<file path="src/rtl/fat32_file_tracker.sv">
// rtl/fat32_file_tracker.sv - FAT32 file-position tracker with START/BUSY/DONE handshake
module fat32_file_tracker #(
  parameter int unsigned AW           = 32,
  parameter int unsigned BLK_LOG2     = 9,
  parameter int unsigned FAT_ENT_LOG2 = 7,
  parameter int unsigned FIRST_CLUST  = 4,
  parameter int unsigned FAT_UPD_OFS  = 1
) (
  input  logic                    CLK,
  input  logic                    RST,
  input  logic                    START,
  input  logic                    CLR,
  input  logic [AW-1:0]           ADD_BLOCKS,
  input  logic [2:0]              CLUST_SHIFT,
  input  logic [AW-1:0]           FILE_BEGIN_ADDR,
  input  logic [AW-1:0]           FAT1_BEGIN_ADDR,
  input  logic [AW-1:0]           FAT2_BEGIN_ADDR,
  output logic                    BUSY,
  output logic                    DONE,
  output logic                    ERR,
  output logic [AW-1:0]           BLOCKS_TOTAL,
  output logic [AW-1:0]           FILE_SIZE_BYTES,
  output logic [AW-1:0]           ADDR_RESUME,
  output logic [AW-1:0]           CLUST_NUM_EOF,
  output logic [AW-1:0]           FIRST_CLUST_UPD_FAT,
  output logic [AW-1:0]           ADDR_UPD_FAT1,
  output logic [AW-1:0]           ADDR_UPD_FAT2,
  output logic [FAT_ENT_LOG2+1:0] FAT_ENTRY_BYTE_OFS
);

  typedef enum logic [2:0] {S_IDLE, S_ACC, S_DIV, S_FAT, S_OUT} state_t;

  state_t                  state_q, state_d;
  logic [AW-1:0]           add_q, add_d;
  logic [2:0]              shift_q, shift_d;
  logic [AW-1:0]           file_q, file_d;
  logic [AW-1:0]           fat1_q, fat1_d;
  logic [AW-1:0]           fat2_q, fat2_d;
  logic [AW-1:0]           acc_q, acc_d;
  logic [AW-1:0]           clust_q, clust_d;
  logic [AW-1:0]           page_q, page_d;
  logic                    err_q, err_d;
  logic                    done_q, done_d;
  logic [AW-1:0]           blocks_q, blocks_d;
  logic [AW-1:0]           size_q, size_d;
  logic [AW-1:0]           resume_q, resume_d;
  logic [AW-1:0]           eof_q, eof_d;
  logic [AW-1:0]           first_upd_q, first_upd_d;
  logic [AW-1:0]           upd_fat1_q, upd_fat1_d;
  logic [AW-1:0]           upd_fat2_q, upd_fat2_d;
  logic [FAT_ENT_LOG2+1:0] ofs_q, ofs_d;

  logic [AW:0]             sum;
  logic [AW-1:0]           eof_c;
  logic                    size_lost;

  // Next-state and datapath: one pipeline step per state, outputs published in S_OUT.
  always_comb begin
    state_d     = state_q;
    add_d       = add_q;
    shift_d     = shift_q;
    file_d      = file_q;
    fat1_d      = fat1_q;
    fat2_d      = fat2_q;
    acc_d       = acc_q;
    clust_d     = clust_q;
    page_d      = page_q;
    err_d       = err_q;
    done_d      = 1'b0;
    blocks_d    = blocks_q;
    size_d      = size_q;
    resume_d    = resume_q;
    eof_d       = eof_q;
    first_upd_d = first_upd_q;
    upd_fat1_d  = upd_fat1_q;
    upd_fat2_d  = upd_fat2_q;
    ofs_d       = ofs_q;

    sum       = {1'b0, acc_q} + {1'b0, add_q};
    eof_c     = clust_q + AW'(FIRST_CLUST);
    // Any set bit in the top BLK_LOG2 positions would fall off the byte-size shift.
    size_lost = (acc_q >> (AW - BLK_LOG2)) != '0;

    case (state_q)
      S_IDLE: begin
        // CLR takes effect before a simultaneous START so the add starts from zero.
        if (CLR) begin
          acc_d = '0;
          err_d = 1'b0;
        end
        if (START) begin
          add_d   = ADD_BLOCKS;
          shift_d = CLUST_SHIFT;
          file_d  = FILE_BEGIN_ADDR;
          fat1_d  = FAT1_BEGIN_ADDR;
          fat2_d  = FAT2_BEGIN_ADDR;
          state_d = S_ACC;
        end
      end
      S_ACC: begin
        if (sum[AW]) begin
          acc_d = '1;
          err_d = 1'b1;
        end else begin
          acc_d = sum[AW-1:0];
        end
        state_d = S_DIV;
      end
      S_DIV: begin
        clust_d = acc_q >> shift_q;
        state_d = S_FAT;
      end
      S_FAT: begin
        page_d  = clust_q >> FAT_ENT_LOG2;
        state_d = S_OUT;
      end
      S_OUT: begin
        blocks_d = acc_q;
        if (size_lost) begin
          size_d = '1;
          err_d  = 1'b1;
        end else begin
          size_d = acc_q << BLK_LOG2;
        end
        resume_d    = file_q + acc_q;
        eof_d       = eof_c;
        first_upd_d = (page_q << FAT_ENT_LOG2) + AW'(FAT_UPD_OFS);
        upd_fat1_d  = fat1_q + page_q;
        upd_fat2_d  = fat2_q + page_q;
        ofs_d       = {eof_c[FAT_ENT_LOG2-1:0], 2'b00};
        done_d      = 1'b1;
        state_d     = S_IDLE;
      end
      default: state_d = S_IDLE;
    endcase
  end

  // State and datapath registers with asynchronous clear.
  always_ff @(posedge CLK or posedge RST) begin
    if (RST) begin
      state_q     <= S_IDLE;
      add_q       <= '0;
      shift_q     <= '0;
      file_q      <= '0;
      fat1_q      <= '0;
      fat2_q      <= '0;
      acc_q       <= '0;
      clust_q     <= '0;
      page_q      <= '0;
      err_q       <= 1'b0;
      done_q      <= 1'b0;
      blocks_q    <= '0;
      size_q      <= '0;
      resume_q    <= '0;
      eof_q       <= '0;
      first_upd_q <= '0;
      upd_fat1_q  <= '0;
      upd_fat2_q  <= '0;
      ofs_q       <= '0;
    end else begin
      state_q     <= state_d;
      add_q       <= add_d;
      shift_q     <= shift_d;
      file_q      <= file_d;
      fat1_q      <= fat1_d;
      fat2_q      <= fat2_d;
      acc_q       <= acc_d;
      clust_q     <= clust_d;
      page_q      <= page_d;
      err_q       <= err_d;
      done_q      <= done_d;
      blocks_q    <= blocks_d;
      size_q      <= size_d;
      resume_q    <= resume_d;
      eof_q       <= eof_d;
      first_upd_q <= first_upd_d;
      upd_fat1_q  <= upd_fat1_d;
      upd_fat2_q  <= upd_fat2_d;
      ofs_q       <= ofs_d;
    end
  end

  assign BUSY                = (state_q != S_IDLE);
  assign DONE                = done_q;
  assign ERR                 = err_q;
  assign BLOCKS_TOTAL        = blocks_q;
  assign FILE_SIZE_BYTES     = size_q;
  assign ADDR_RESUME         = resume_q;
  assign CLUST_NUM_EOF       = eof_q;
  assign FIRST_CLUST_UPD_FAT = first_upd_q;
  assign ADDR_UPD_FAT1       = upd_fat1_q;
  assign ADDR_UPD_FAT2       = upd_fat2_q;
  assign FAT_ENTRY_BYTE_OFS  = ofs_q;

endmodule
</file>
<file path="config.mk">
export PLATFORM = ihp-sg13g2
export DESIGN_NAME = fat32_file_tracker
export DESIGN_NICKNAME = d
export VERILOG_FILES = /design/src/rtl/fat32_file_tracker.sv
export SDC_FILE = /design/constraint.sdc
export NUM_CORES = 1
export LEC_CHECK = 0
export BUFFER_PORTS_ARGS = -buffer_cell sg13g2_buf_2
export CAP_MARGIN = 10
export CORE_MARGIN = 20
export CORE_UTILIZATION = 25
export DETAILED_ROUTE_END_ITERATION = 8
export MAX_ROUTING_LAYER = Metal4
export RECOVER_POWER = 50
export SETUP_SLACK_MARGIN = 0.2
export SYNTH_ARGS = -nofsm -noshare
export SYNTH_HDL_FRONTEND = slang
export SYNTH_SLANG_ARGS = --single-unit
</file>
<file path="constraint.sdc">
create_clock -name CLK -period 12 [get_ports CLK]
set_clock_uncertainty 0.15 [all_clocks]
set_input_delay 2.4 -clock CLK [delete_from_list [all_inputs] [get_ports CLK]]
set_output_delay 2.4 -clock CLK [all_outputs]
set_load 0.01 [all_outputs]
</file>
<file path="ihp-sg13g2_excerpts/config.mk">
# Some lines of ihp-sg13g2/config.mk
# The design's config.mk overrides what is set with ?=.
export DONT_USE_CELLS += \
sg13g2_lgcp_1 \
sg13g2_sighold \
sg13g2_slgcp_1 \
sg13g2_dfrbp_2
export MIN_ROUTING_LAYER    ?= Metal2
export MAX_ROUTING_LAYER    ?= Metal5
</file>
<file path="ihp-sg13g2_excerpts/tech.lef">
# Some lines of ihp-sg13g2/lef/sg13g2_tech.lef
LAYER Metal1
  TYPE ROUTING ;
  DIRECTION HORIZONTAL ;
  PITCH 0.42 ;
  WIDTH 0.16 ;
END Metal1
LAYER Metal2
  TYPE ROUTING ;
  DIRECTION VERTICAL ;
  PITCH 0.48 ;
  WIDTH 0.20 ;
END Metal2
LAYER Metal3
  TYPE ROUTING ;
  DIRECTION HORIZONTAL ;
  PITCH 0.42 ;
  WIDTH 0.20 ;
END Metal3
LAYER Metal4
  TYPE ROUTING ;
  DIRECTION VERTICAL ;
  PITCH 0.48 ;
  WIDTH 0.20 ;
END Metal4
LAYER Metal5
  TYPE ROUTING ;
  DIRECTION HORIZONTAL ;
  PITCH 0.42 ;
  WIDTH 0.20 ;
END Metal5
# Some lines of ihp-sg13g2/lef/sg13g2_stdcell.lef
SITE CoreSite
  CLASS CORE ;
  SIZE 0.48 BY 3.78 ;
END CoreSite
</file>
<file path="ihp-sg13g2_excerpts/setRC.tcl">
# Some lines of ihp-sg13g2/setRC.tcl
# Resistance in kohm and capacitance in pF, per um of wire. Final timing uses extracted values instead.
set_layer_rc -layer Metal2 -resistance 2.53519E-03 -capacitance 1.69121E-04
set_layer_rc -layer Metal3 -resistance 1.54329E-03 -capacitance 1.82832E-04
set_layer_rc -layer Metal4 -resistance 6.31424E-04 -capacitance 1.66454E-04
set_layer_rc -layer Metal5 -resistance 6.84051E-04 -capacitance 8.57431E-05
set_wire_rc -signal -resistance 2.07259E-03 -capacitance 1.73072E-04
set_wire_rc -clock -resistance 2.48603E-03 -capacitance 1.44812E-04
</file>
<file path="ihp-sg13g2_excerpts/cells.lib">
/* An excerpt, not the whole library; the values are those that the flow read. Cells: for some kinds
   of gate, the type with the most total area after synthesis of the first run. Some cells of the
   worst setup path after synthesis of the first run are included. Some of that path's arcs have
   their delay table, with only the index points near the path's slews and loads. Where several
   tables fit an arc's edges, the slowest sets its delay; tables that set no delay on this path are
   left out. Everything else is left out. */
/* ihp-sg13g2/lib/sg13g2_stdcell_typ_1p20V_25C.lib */
library (sg13g2_stdcell_typ_1p20V_25C) {
  delay_model : table_lookup;
  capacitive_load_unit (1,pf);
  leakage_power_unit : "1pW";
  time_unit : "1ns";
  voltage_unit : "1V";
  input_threshold_pct_fall : 50;
  input_threshold_pct_rise : 50;
  nom_temperature : 25;
  nom_voltage : 1.2;
  output_threshold_pct_fall : 50;
  output_threshold_pct_rise : 50;
  slew_lower_threshold_pct_fall : 20;
  slew_lower_threshold_pct_rise : 20;
  slew_upper_threshold_pct_fall : 80;
  slew_upper_threshold_pct_rise : 80;
  operating_conditions (sg13g2_stdcell_typ_1p20V_25C) {
    process : 1;
    temperature : 25;
    voltage : 1.2;
  }
  lu_table_template (TIMING_DELAY_7x7ds1) {
    variable_1 : input_net_transition;
    variable_2 : total_output_net_capacitance;
  }
  cell (sg13g2_buf_1) {
    area : 7.2576;
    pin (X) {
      direction : "output";
      function : "A";
      timing () {
        related_pin : "A";
        timing_sense : positive_unate;
        timing_type : combinational;
        cell_rise (TIMING_DELAY_7x7ds1) {
          index_1 ("0.0186, 0.0966");
          index_2 ("0.001, 0.0234, 0.039, 0.0648, 0.108");
          values ( \
            "0.0497009, 0.115315, 0.158891, 0.230819, 0.350969", \
            "0.0829743, 0.149228, 0.192875, 0.26469, 0.385024" \
          );
        }
      }
    }
    pin (A) {
      direction : "input";
      capacitance : 0.00226339;
    }
  }
  cell (sg13g2_dfrbpq_1) {
    area : 48.9888;
    cell_leakage_power : 510.516;
    pin (Q) {
      direction : "output";
      function : "IQ";
    }
    pin (CLK) {
      direction : "input";
      capacitance : 0.00276968;
    }
    pin (D) {
      direction : "input";
      capacitance : 0.00141962;
    }
    pin (RESET_B) {
      direction : "input";
      capacitance : 0.00508666;
    }
    ff (IQ,IQN) {
      clear : "RESET_B'";
      clocked_on : "CLK";
      next_state : "D";
    }
  }
  cell (sg13g2_mux2_1) {
    area : 18.144;
    cell_leakage_power : 246.339;
    pin (X) {
      direction : "output";
      function : "(!S*A0)+(S*A1)";
      timing () {
        related_pin : "S";
        timing_sense : negative_unate;
        timing_type : combinational;
        when : "(A0 * !A1)";
        cell_fall (TIMING_DELAY_7x7ds1) {
          index_1 ("0.174, 0.3294, 0.6408");
          index_2 ("0.001, 0.0234");
          values ( \
            "0.193266, 0.259153", \
            "0.223782, 0.289763", \
            "0.268417, 0.334422" \
          );
        }
      }
    }
    pin (A0) {
      direction : "input";
      capacitance : 0.00278055;
    }
    pin (A1) {
      direction : "input";
      capacitance : 0.00288461;
    }
    pin (S) {
      direction : "input";
      capacitance : 0.00505031;
    }
  }
  cell (sg13g2_nand3b_1) {
    area : 12.7008;
    pin (Y) {
      direction : "output";
      function : "!(!A_N*B*C)";
      timing () {
        related_pin : "B";
        timing_sense : negative_unate;
        timing_type : combinational;
        cell_rise (TIMING_DELAY_7x7ds1) {
          index_1 ("0.0186, 0.0966");
          index_2 ("0.001, 0.0234");
          values ( \
            "0.0291764, 0.0932452", \
            "0.0570372, 0.136611" \
          );
        }
      }
    }
    pin (A_N) {
      direction : "input";
      capacitance : 0.00222256;
    }
    pin (B) {
      direction : "input";
      capacitance : 0.00297309;
    }
    pin (C) {
      direction : "input";
      capacitance : 0.00298984;
    }
  }
  cell (sg13g2_o21ai_1) {
    area : 9.072;
    cell_leakage_power : 126.64;
    pin (Y) {
      direction : "output";
      function : "!((A1+A2)*B1)";
    }
    pin (A1) {
      direction : "input";
      capacitance : 0.00337155;
    }
    pin (A2) {
      direction : "input";
      capacitance : 0.0033406;
    }
    pin (B1) {
      direction : "input";
      capacitance : 0.00320963;
    }
  }
}
</file>
# After elaboration in Yosys (flattened, before gate mapping)

Index checks and enable logic that the tools add are counted.

Register bits after elaboration: 456
Input bits: 135

Multiplexer cells: 11
Shifts and indexed selects: 1
Equality and inequality tests: 8
Add/sub/neg operators: 6
Reductions and logical operators: 8

Operator list:

| operator              | number |
|---|---|
| $mux 32               | 3 |
| $add 32x25->32        | 2 |
| $pmux 32 s2           | 1 |
| $add 32x32->33        | 1 |
| $add 32x1->32 const B | 1 |
| $add 32x3->32 const B | 1 |
| $add 32x32->32        | 1 |
| $reduce_bool 32->1    | 1 |
| $shr 32x3->32         | 1 |
| $pmux 3 s4            | 1 |
| $ne 2x2->1 const B    | 4 |
| $eq 3x2->1 const B    | 2 |
| $reduce_bool 3->1     | 2 |
| $mux 1                | 4 |
| $reduce_and 2->1      | 2 |
| $reduce_and 4->1      | 1 |
| $eq 3x1->1 const B    | 1 |
| $eq 3x3->1 const B    | 1 |
| $logic_not 3->1       | 1 |
| $mux 3                | 1 |
| $pmux 1 s3            | 1 |
| $reduce_bool 2->1     | 1 |

# Logic depth before layout (Yosys ltp)

Gate-level depths: netlist of the first run.

Depth in word-level cells: 3
Mapped depth: 23
Mapped depth without buffers: 15

# Worst setup path before layout of the first run

No wires, ideal clock.

Path type: input -> register
From: input port START
To: register add_q[21]
Setup time: 0.122 ns
Data required time: 11.728 ns
Data arrival time: 3.090 ns
Stages: 5
Buffers on the path: 3
Slack: 8.637 ns
Cell sequence: nand3b_1 buf_1 buf_1 buf_1 mux2_1

Cells in the longest elaborated chain, start to end: 1

Ends and longest elaborated chain:

| item                              | line | RTL |
|---|---|---|
| from (decl)                       | 11   | `input logic START,` |
| $reduce_and 2->1 (no source line) | -    |  |
| to (signal assigned)              | 142  | `add_q <= '0;` |
| to (signal assigned)              | 162  | `add_q <= add_d;` |
| to (decl)                         | 34   | `logic [AW-1:0] add_q, add_d;` |

No other way between the ends.
A chain may end at the register's enable or synchronous reset.

# Worst setup path after layout of the first run

From: input port START
To: register fat2_q[7]

Cells in the longest elaborated chain, start to end: 1

Ends and longest elaborated chain:

| item                              | line | RTL |
|---|---|---|
| $reduce_and 2->1 (no source line) | -    |  |
| to (signal assigned)              | 166  | `fat2_q <= fat2_d;` |
| to (decl)                         | 38   | `logic [AW-1:0] fat2_q, fat2_d;` |

No other way between the ends.

# Cells and area after synthesis of the first run, for the excerpt's cell types

Cells by type:

| cell             | number | area of all instances (µm²) |
|---|---|---|
| dfrbpq_1         | 435    | 21310.1 |
| mux2_1           | 257    | 4663.0 |
| o21ai_1          | 328    | 2975.6 |
| buf_1            | 262    | 1901.5 |
| nand3b_1         | 4      | 50.8 |
| other types (32) | 1293   | 12882.4 |
| all cells        | 2579   | 43783.4 |

# Cell delays on the worst setup path before layout of the first run

No wires, ideal clock.

Path type: input -> register
Input arrival: 2.4000 ns

Arc by arc:

| cell     | arc  | edge in and out | input slew (ns) | output load (pF) | arc delay (ns) | arrival at the output (ns) |
|---|---|---|---|---|---|---|
| nand3b_1 | B->Y | fall->rise      | 0.0000          | 0.0023           | 0.0260         | 2.4260 |
| buf_1    | A->X | rise->rise      | 0.0401          | 0.0160           | 0.1031         | 2.5291 |
| buf_1    | A->X | rise->rise      | 0.0749          | 0.0212           | 0.1331         | 2.6622 |
| buf_1    | A->X | rise->rise      | 0.0952          | 0.0510           | 0.2256         | 2.8878 |
| mux2_1   | S->X | rise->fall      | 0.2150          | 0.0014           | 0.2026         | 3.0904 |

Data arrival time: 3.0904 ns
Data required time: 11.7279 ns
Slack: 8.6375 ns

==> results of run 1 <==
-- worst max-delay path, stage by stage --
cell and delay, ns:
buf_1 0.10, nand3b_1 0.47, buf_1 0.27, buf_1 0.18, buf_1 0.24, buf_1 0.21, buf_1 0.22, mux2_1 0.17
-- per-stage QoR --
step	instance area (um2)	utilization (%)	total power, mW	hold slack, ns	setup WS (ns)
finish	48500	27.9	6.95	0.128	7.74
global route	48500	27.9	7.39	0.141	7.37
CTS	48900	28.1	7.08	0.133	7.78
detailed placement	45900	26.4	5.83	0.125	7.40
global placement	45900	26.4	5.78	0.122	7.44
floorplan	43800	-	5.18	0.112	1.93
-- routing by layer --
layer	vias up	part of all wire [%]
Metal1	9597	-
Metal2	7977	52
Metal3	134	47
Metal4	0	0.79
Metal5	-	0
-- worst max-delay path by stage --
stage	start	slack, ns	endpoint	cells after the start
2_1_floorplan	RST	1.93	ADDR_RESUME[0]$_DFFE_PP0P_	1
3_3_place_gp	START	7.44	fat1_q[1]$_DFFE_PP0P_	8
3_5_place_dp	START	7.40	fat1_q[1]$_DFFE_PP0P_	8
4_1_cts	START	7.78	fat2_q[6]$_DFFE_PP0P_	8
5_1_grt	page_q[0]$_DFFE_PP0P_	7.37	ADDR_UPD_FAT1[31]$_DFFE_PP0P_	15
6_report	START	7.74	fat2_q[7]$_DFFE_PP0P_	8
-- cells by family (layout without fill, tap and decap cells) --
group           count (synthesis)  in the layout
compound gates                555            555
other cells                     1              8
xor+xnor                      235            235
buf+inv                       412            756
flops                         435            435
mux                           257            257
simple gates                  684            684
-- layout make-up --
class | count | area, um2 | share of cell area (%)
clock buffer | 66 | 2970 | 6.13
sequential | 435 | 21300 | 44.0
inverter | 72 | 394 | 0.812
multi-input combinational | 1731 | 19000 | 39.2
timing repair buffer | 617 | 4730 | 9.76
clock inverter | 1 | 7.26 | 0.0150
tie | 8 | 58.1 | 0.120
-- where the power goes --
group	switching, mW	internal, mW
clock	0.437	0.793
combinational	1.34	1.11
sequential	0.388	2.87
-- registers in the layout (all words and copies together) (netlist names), 3 cells and up --
signal,flops
ADDR_RESUME,32
ADDR_UPD_FAT1,32
ADDR_UPD_FAT2,32
BLOCKS_TOTAL,32
CLUST_NUM_EOF,32
FILE_SIZE_BYTES,24
FIRST_CLUST_UPD_FAT,26
acc_q,32
add_q,32
clust_q,32
fat1_q,32
fat2_q,32
file_q,32
page_q,25
shift_q,3
state_q,3
-- placed cells by master, fill, tap and decap left out --
cell type / count
buf_1: 476
dfrbpq_1: 435
o21ai_1: 328
nand2_1: 308
mux2_1: 257
nor2_1: 154
xnor2_1: 152
buf_2: 141
a21oi_1: 118
xor2_1: 83
inv_1: 71
buf_16: 65
a22oi_1: 44
nor2b_1: 37
a21o_1: 35
nor3_1: 33
and2_1: 31
a221oi_1: 27
nand2b_1: 25
or2_1: 25
nand3_1: 25
nor4_1: 12
or3_1: 9
tielo: 8
nand4_1: 7
and4_1: 5
nand3b_1: 4
a21oi_2: 3
and3_1: 3
or4_1: 2
inv_2: 2
nor4_2: 1
nor2_2: 1
and3_2: 1
nor3_2: 1
buf_8: 1
==> results_dict.tcl, run 1 <==
set metrics [dict create \
    status "complete, no violations" \
    die_h_um 458 \
    yosys.area_share.simple_pct 12.6 \
    vias 17700 \
    drc 0 \
    worst-setup-path-type "in -> reg" \
    worst_slew_pin_slew_ns 0.651 \
    regToRegStartpoint "page_q[0]$_DFFE_PP0P_" \
    hold_start "ADDR_UPD_FAT1[25]$_DFFE_PP0P_" \
    drtIter0Drc 683 \
    r2r_cells 15 \
    metal3_wirelength_um 47100 \
    synthTopCellsByArea "dfrbpq_1 (49%), mux2_1 (11%), o21ai_1 (6.8%), nand2_1 (5.1%), xnor2_1 (5.0%)" \
    regToRegEndpoint "ADDR_UPD_FAT1[31]$_DFFE_PP0P_" \
    dr.pass1.iters 5 \
    relSlewSlack_pct 74.0 \
    yosysSeqAreaShare_pct 48.7 \
    cts_buffers 64 \
    synth-warning-count 1 \
    fin_crit_sh_pct 35.5 \
    slew_violations 0 \
    grt_max_degree 9 \
    rsz0062_at_grt "false" \
    ys_ff_latch 435 \
    drive_gt1_share_pct 7.37 \
    grt_usage_pct 8.23 \
    drv_fanout 0 \
    antenna_found_initial 0 \
    clk_path_buf_depth 3 \
    ff2ff_setup_slack_ns 7.82 \
    top_level_ports 371 \
    gr-usage-metal3_pct 10.3 \
    grt_pass1_vias 18500 \
    area_delta_synth_final_pct 10.7 \
    nWellTaps 0 \
    grt_util_metal2_pct 13.8 \
    dp_cells 2863 \
    fin_crit_ns 4.26 \
    synth.area.mux_share_pct 10.7 \
    grt_remaining_overflow 0 \
    n_antenna_cell 0 \
    place.gp.congestion 0.658 \
    synth_xor_area_share_pct 7.79 \
    grt_use_metal4_pct 0 \
    syn_inst 2579 \
    p_per_area_nw_per_um2 143 \
    stdcell_count 2930 \
    cts_sinks 435 \
    clk_pin_slew_ns 0.03 \
    metal4_length_um 788 \
    yosys.area.top_type_share_pct 48.7 \
    hold_buffers 0 \
    grt_pass1_wl_um 143000 \
    fp-row-count 110 \
    setup_violations 0 \
    avgSynthCellArea_um2 17.0 \
    synth_largest_area_cell "dfrbpq_1" \
    io_buffers 362 \
    nFillCells 11700 \
    critPathCaptureType "register" \
    h-tree-depth 3 \
    nets 3064 \
    start_kind "primary input" \
    cts_setup_buffers 0 \
    start_util_pct 25.2 \
    ant_nets 0 \
    clock_latency_ns 0.29 \
    synth_common_cells "dfrbpq_1 (435), o21ai_1 (328), nand2_1 (308), buf_1 (262), mux2_1 (257)" \
    die_w_um 458 \
    coreArea_um2 174000 \
    synth_compound_area_share_pct 12.4 \
    ir_worst_vdd_mv 1.99 \
    wl_um 99300 \
    whs_endpoint "ADDR_UPD_FAT1[25]$_DFFE_PP0P_" \
    synth.most_common_cell "dfrbpq_1" \
    clock-root-buffer "buf_16" \
    hold_depth 2 \
    max_freq_mhz 235 \
    post-dp-hpwl_um 82300 \
    grt.busiest_layer "Metal2" \
    synth_cell_type_count 37 \
    hold_viol 0 \
    synth-main-ff-cell "dfrbpq_1" \
    cp_max_fo 8 \
    synth_comb_area_leader "simple AND/OR/NAND/NOR gates" \
    maxCapViolCount 0 \
    required_ns 12.02 \
    tns_ns 0 \
    syn_area_um2 43800 \
    cts_tree "done" \
    cts_resized 0 \
    min_path_type "reg -> reg" \
    dieArea_um2 210000 \
    crit_arrival_ns 4.29 \
    viasPerCell 6.04 \
    p_leak_nw 8100 \
    post_drt_wl_per_cell_um 33.9 \
    wl_metal2_um 51500 \
]
Note: power is estimated with default switching activity, not from simulation.
==> run 2: changes to the inputs <==
Clock period 12 ns to 4 ns, I/O delays scaled along.
==> results_dict.tcl, run 2 (synthesis results as in run 1) <==
set metrics [dict create \
    nets 3086 \
    setup_violations 0 \
    worst-path-buf-inv 3 \
    p_leak_nw 8070 \
    drive_gt1_share_pct 7.83 \
    drc 0 \
    hold_buffers 0 \
    hold_depth 2 \
    tns_ns 0 \
    fin_crit_sh_pct 84.7 \
    regToRegStartpoint "acc_q[2]$_DFFE_PP0P_" \
    rsz0062_at_grt "false" \
    grt_max_degree 9 \
    worst-setup-path-type "reg -> reg" \
    grt_usage_pct 8.54 \
    grt_pass1_wl_um 148000 \
    cts_buffers 64 \
    start_util_pct 25.2 \
    post_drt_wl_per_cell_um 34.7 \
    cp_max_fo 8 \
    die_w_um 458 \
    path_common_cell "a221oi_1" \
    clk_path_buf_depth 3 \
    max_freq_mhz 295 \
    fp-row-count 110 \
    regToRegEndpoint "acc_q[7]$_DFFE_PP0P_" \
    critPathCaptureType "register" \
    drtIter0Drc 741 \
    required_ns 4.02 \
    ff2ff_setup_slack_ns 0.61 \
    hold_viol 0 \
    vias 18000 \
    place.gp.congestion 0.657 \
    slew_violations 0 \
    grt_remaining_overflow 0 \
    critical-path-max-stage-delay_ns 0.33 \
    p_total_mw 21.0 \
    ant_nets 0 \
    r2r_cells 18 \
    die_h_um 458 \
    final_cell_mix "buf_1 (489), dfrbpq_1 (435), o21ai_1 (328), nand2_1 (308), mux2_1 (257)" \
    p_per_area_nw_per_um2 431 \
    relSlewSlack_pct 75.8 \
    fin_crit_ns 3.39 \
    crit_arrival_ns 3.41 \
    nWellTaps 0 \
    clock_latency_ns 0.30 \
    cts_resized 0 \
    clock-root-buffer "buf_16" \
    crit_family "compound AO/OA/AOI/OAI gates" \
    n_antenna_cell 0 \
    path_cells "buf_1 -> nor2_1 -> nor3_2 -> a221oi_1 -> nand3_1 -> and2_1 -> o21ai_1 -> a221oi_1 -> a21o_1 -> a221oi_1 -> nor4_2 -> a221oi_1 -> a21oi_2 -> or2_1 -> nand3_1 -> buf_4 -> buf_1 -> nand2_1" \
    hold_start "ADDR_UPD_FAT1[21]$_DFFE_PP0P_" \
    worst_slew_pin_slew_ns 0.606 \
    dieArea_um2 210000 \
    area_delta_synth_final_pct 11.2 \
    final_common_cell "buf_1" \
    post-dp-hpwl_um 84500 \
    coreArea_um2 174000 \
    whs_endpoint "ADDR_UPD_FAT1[21]$_DFFE_PP0P_" \
    grt_pass1_vias 18900 \
    dp_cells 2877 \
    stdcell_count 2951 \
    top_level_ports 371 \
    maxCapViolCount 0 \
    io_buffers 362 \
    antenna_found_initial 0 \
    h-tree-depth 3 \
    start_kind "register" \
    status "complete, no violations" \
    viasPerCell 6.10 \
    clk_pin_slew_ns 0.03 \
    drv_fanout 0 \
    holdWs_ns 0.127 \
    min_path_type "reg -> reg" \
    ir_worst_vdd_mv 12.5 \
    postLayoutCoreUtil_pct 28.0 \
    critPathSlowestCell "a221oi_1" \
    cts_tree "done" \
    wl_um 102000 \
    dr.pass1.iters 4 \
    cts_sinks 435 \
]
## run 2: changes by cell type in the layout (fill, tap and decap cells not counted)
cell / change
buf_4: +2
buf_16: +1
buf_8: -1
and3_1: -1
and3_2: +1
a21oi_1: -3
buf_2: +7
nor2_1: -3
a21oi_2: +3
nor2_2: +3
inv_2: -1
buf_1: +13
## run 2: routing by layer
| layer | vias up | wire length, um | track usage, % |
|---|---|---|---|
| Metal1 | 9621 | - | - |
| Metal2 | 8187 | 53000 | 14.3 |
| Metal3 | 202 | 48300 | 10.7 |
| Metal4 | 0 | 1180 | 0.0376 |
| Metal5 | - | 0 | - |
## run 2: timing repair
item	CTS	global route
endpoints found under the setup margin	0	36
setup buffers	0	8
hold endpoints to repair	0	0
## run 2: layout make-up
| cell class | instances | area, um2 |
|---|---|---|
| fillers | 11700 | 125000 |
| flip-flops and latches | 435 | 21300 |
| multi-input cells | 1731 | 19000 |
| repair buffers | 639 | 4920 |
| clock buffers | 66 | 2990 |
| inverters | 72 | 394 |
| tie cells | 8 | 58.1 |
## run 2: worst min-delay path, stage by stage (launching register included)
cell	delay, ns
dfrbpq_1	0.17
nand2_1	0.03
o21ai_1	0.04
## run 2: how the worst max path moves through the flow
| stage | startpoint | cells after the start | slack [ns] | endpoint |
|---|---|---|---|---|
| 2_1_floorplan | RST | 1 | 0.97 | ADDR_RESUME[0]$_DFFE_PP0P_ |
| 3_3_place_gp | page_q[1]$_DFFE_PP0P_ | 15 | 0.38 | ADDR_UPD_FAT1[29]$_DFFE_PP0P_ |
| 3_5_place_dp | page_q[1]$_DFFE_PP0P_ | 15 | 0.33 | ADDR_UPD_FAT1[31]$_DFFE_PP0P_ |
| 4_1_cts | page_q[1]$_DFFE_PP0P_ | 15 | 0.30 | ADDR_UPD_FAT1[31]$_DFFE_PP0P_ |
| 5_1_grt | acc_q[2]$_DFFE_PP0P_ | 18 | 0.27 | acc_q[6]$_DFFE_PP0P_ |
| 6_report | acc_q[2]$_DFFE_PP0P_ | 18 | 0.61 | acc_q[7]$_DFFE_PP0P_ |
## run 2: report_power, final
group	switching (mW)	internal [mW]	total, mW
Combinational	4.09	3.38	7.47
Clock	1.33	2.40	3.73
Sequential	1.17	8.61	9.78
Total	6.59	14.4	21.0
## run 2: per-stage QoR
step	cell area [um2]	setup WS, ns
after detailed placement	46000	0.330
after global placement	46000	0.379
after CTS	49000	0.299
final	48700	0.613
after global routing	48700	0.273
after floorplan	43800	0.968
==> run 3: changes to the inputs <==
Settings changed: ABC_AREA set to 1.
Clock period 4 ns to 3.38 ns, I/O delays scaled along.
==> results_dict.tcl, run 3 <==
set metrics [dict create \
    place.gp.congestion 0.667 \
    fp-row-count 107 \
    area_delta_synth_final_pct 26.4 \
    dieArea_um2 203000 \
    avgSynthCellArea_um2 14.2 \
    nets 4184 \
    synth.most_common_cell "nand2_1" \
    die_w_um 450 \
    cts_sinks 435 \
    relSlewSlack_pct 69.6 \
    metal4_length_um 4810 \
    p_per_area_nw_per_um2 511 \
    setup_ws_ns -0.289 \
    min_path_type "reg -> reg" \
    drc 0 \
    status "finished, violations left" \
    placed_area_um2 45900 \
    final_cell_mix "buf_1 (983), nand2_1 (621), dfrbpq_1 (424), inv_1 (365), nor2_1 (271)" \
    setup_violations 13 \
    ys_ff_latch 435 \
    path_common_cell "buf_1" \
    synth_largest_area_cell "dfrbpq_1" \
    n_antenna_cell 0 \
    critPathSlowestCell "dfrbpq_1" \
    io_buffers 362 \
    ir_worst_vdd_mv 19.9 \
    hold_buffers 0 \
    clk_path_buf_depth 3 \
    drtIter0Drc 980 \
    cp_max_fo 3 \
    postLayoutCoreUtil_pct 32.1 \
    clock-root-buffer "buf_16" \
    wl_um 117000 \
    rsz0062_at_grt "true" \
    critical-path-max-stage-delay_ns 0.21 \
    nWellTaps 0 \
    worst_slew_pin_slew_ns 0.763 \
    post_drt_wl_per_cell_um 29.0 \
    start_util_pct 25.4 \
    drv_fanout 0 \
    viasPerCell 5.54 \
    metal3_wirelength_um 51400 \
    critPathCaptureType "register" \
    grt_max_degree 9 \
    antenna_found_initial 0 \
    coreArea_um2 166000 \
    h-tree-depth 3 \
    top_level_ports 371 \
    yosys.area.top_type_share_pct 50.6 \
    regArea_um2 21300 \
    syn_inst 2959 \
    grt_pass1_vias 22400 \
    hold_viol 0 \
    grt_remaining_overflow 0 \
    maxCapViolCount 0 \
    synthTopCellsByArea "dfrbpq_1 (51%), nand2_1 (12%), a21oi_1 (6.4%), inv_1 (4.8%), nor2_1 (4.8%)" \
    synth_cell_type_count 31 \
    die_h_um 450 \
    nFillCells 11000 \
    drive_gt1_share_pct 11.6 \
    ant_nets 0 \
    slew_violations 0 \
    syn_area_um2 42100 \
    fin_crit_ns 3.67 \
    final_area_um2 53300 \
    start_kind "register" \
    p_leak_nw 7310 \
    max_freq_mhz 273 \
    synth_common_cells "nand2_1 (675), dfrbpq_1 (435), inv_1 (375), a21oi_1 (296), nor2_1 (279)" \
    wl_metal2_um 61000 \
    violations "setup timing" \
    grt_usage_pct 9.79 \
    crit_family "buffers and inverters" \
    crit_arrival_ns 3.70 \
    clk_pin_slew_ns 0.03 \
    cts_tree "done" \
    synth-main-ff-cell "dfrbpq_1" \
    fin_crit_sh_pct 109 \
    worst-path-buf-inv 28 \
    post-dp-hpwl_um 87500 \
    clock_latency_ns 0.30 \
    synth-warning-count 1 \
    worst-setup-path-type "reg -> reg" \
    cts_buffers 64 \
    dr.pass1.iters 4 \
    vias 22400 \
    multi_input_area_um2 17400 \
    yosysSeqAreaShare_pct 50.6 \
    grt_pass1_wl_um 166000 \
    required_ns 3.41 \
    final_common_cell "buf_1" \
    dpl_worst_slack_ns 0.0155 \
]
run 3: timing repair:
item,in CTS,in global routing
resized for setup,27,166
pin swaps,27,50
cloned,0,0
setup buffers,397,167
setup endpoints to repair,52,79
run 3: worst paths after layout:
path	cells after the start	slack, ns	from	endpoint
worst min-delay path	1	0.13	FIRST_CLUST_UPD_FAT[0]$_DFFE_PP0P_	FIRST_CLUST_UPD_FAT[0]$_DFFE_PP0P_
worst max register to register	42	-0.29	add_q[0]$_DFFE_PP0P_	acc_q[10]$_DFFE_PP0P_
max in group asynchronous	6	1.29	RST	CLUST_NUM_EOF[27]$_DFFE_PP0P_
worst min register to register	1	0.13	FIRST_CLUST_UPD_FAT[0]$_DFFE_PP0P_	FIRST_CLUST_UPD_FAT[0]$_DFFE_PP0P_
worst max-delay path	42	-0.29	add_q[0]$_DFFE_PP0P_	acc_q[10]$_DFFE_PP0P_
min in group asynchronous	2	0.66	RST	BLOCKS_TOTAL[19]$_DFFE_PP0P_
run 3: routing by layer:
metal,vias to the layer above,GRT usage [%],part of all wire [%]
Metal1,11800,-,-
Metal2,10100,16.8,52
Metal3,579,11.7,44
Metal4,0,0.404,4.1
Metal5,-,-,0
run 3: cells by family (layout without fill, tap and decap cells):
logic type | after synthesis | in the layout | synth area share (%)
simple gates | 1288 | 1288 | 24.0
compound gates | 531 | 531 | 11.6
flops | 435 | 435 | 50.6
mux | 40 | 40 | 1.72
xor+xnor | 87 | 87 | 3.00
buf+inv | 577 | 1660 | 9.03
other cells | 1 | 8 | 0.0172
run 3: power by group:
part	internal [mW]	switching [mW]
clock network	2.84	1.59
registers	10.2	1.08
logic	4.90	6.56
run 3: cell type report:
| class | count | area share (%) |
|---|---|---|
| Timing Repair Buffer | 1206 | 17.5 |
| Multi-Input combinational cell | 1946 | 32.6 |
| Sequential cell | 435 | 40.1 |
| Tie cell | 8 | 0.109 |
| Inverter | 388 | 4.05 |
| Clock buffer | 66 | 5.62 |
run 3: through the flow:
step                std cells  setup TNS (ns)  total power [mW]  hold slack, ns
floorplan                2966               0              17.3           0.129
global placement         3419               0              20.4           0.125
detailed placement       3419               0              20.6           0.124
CTS                      3882               0              26.3           0.133
global route             4049          -16.81              29.0           0.137
finish                   4049           -2.20              27.2           0.127
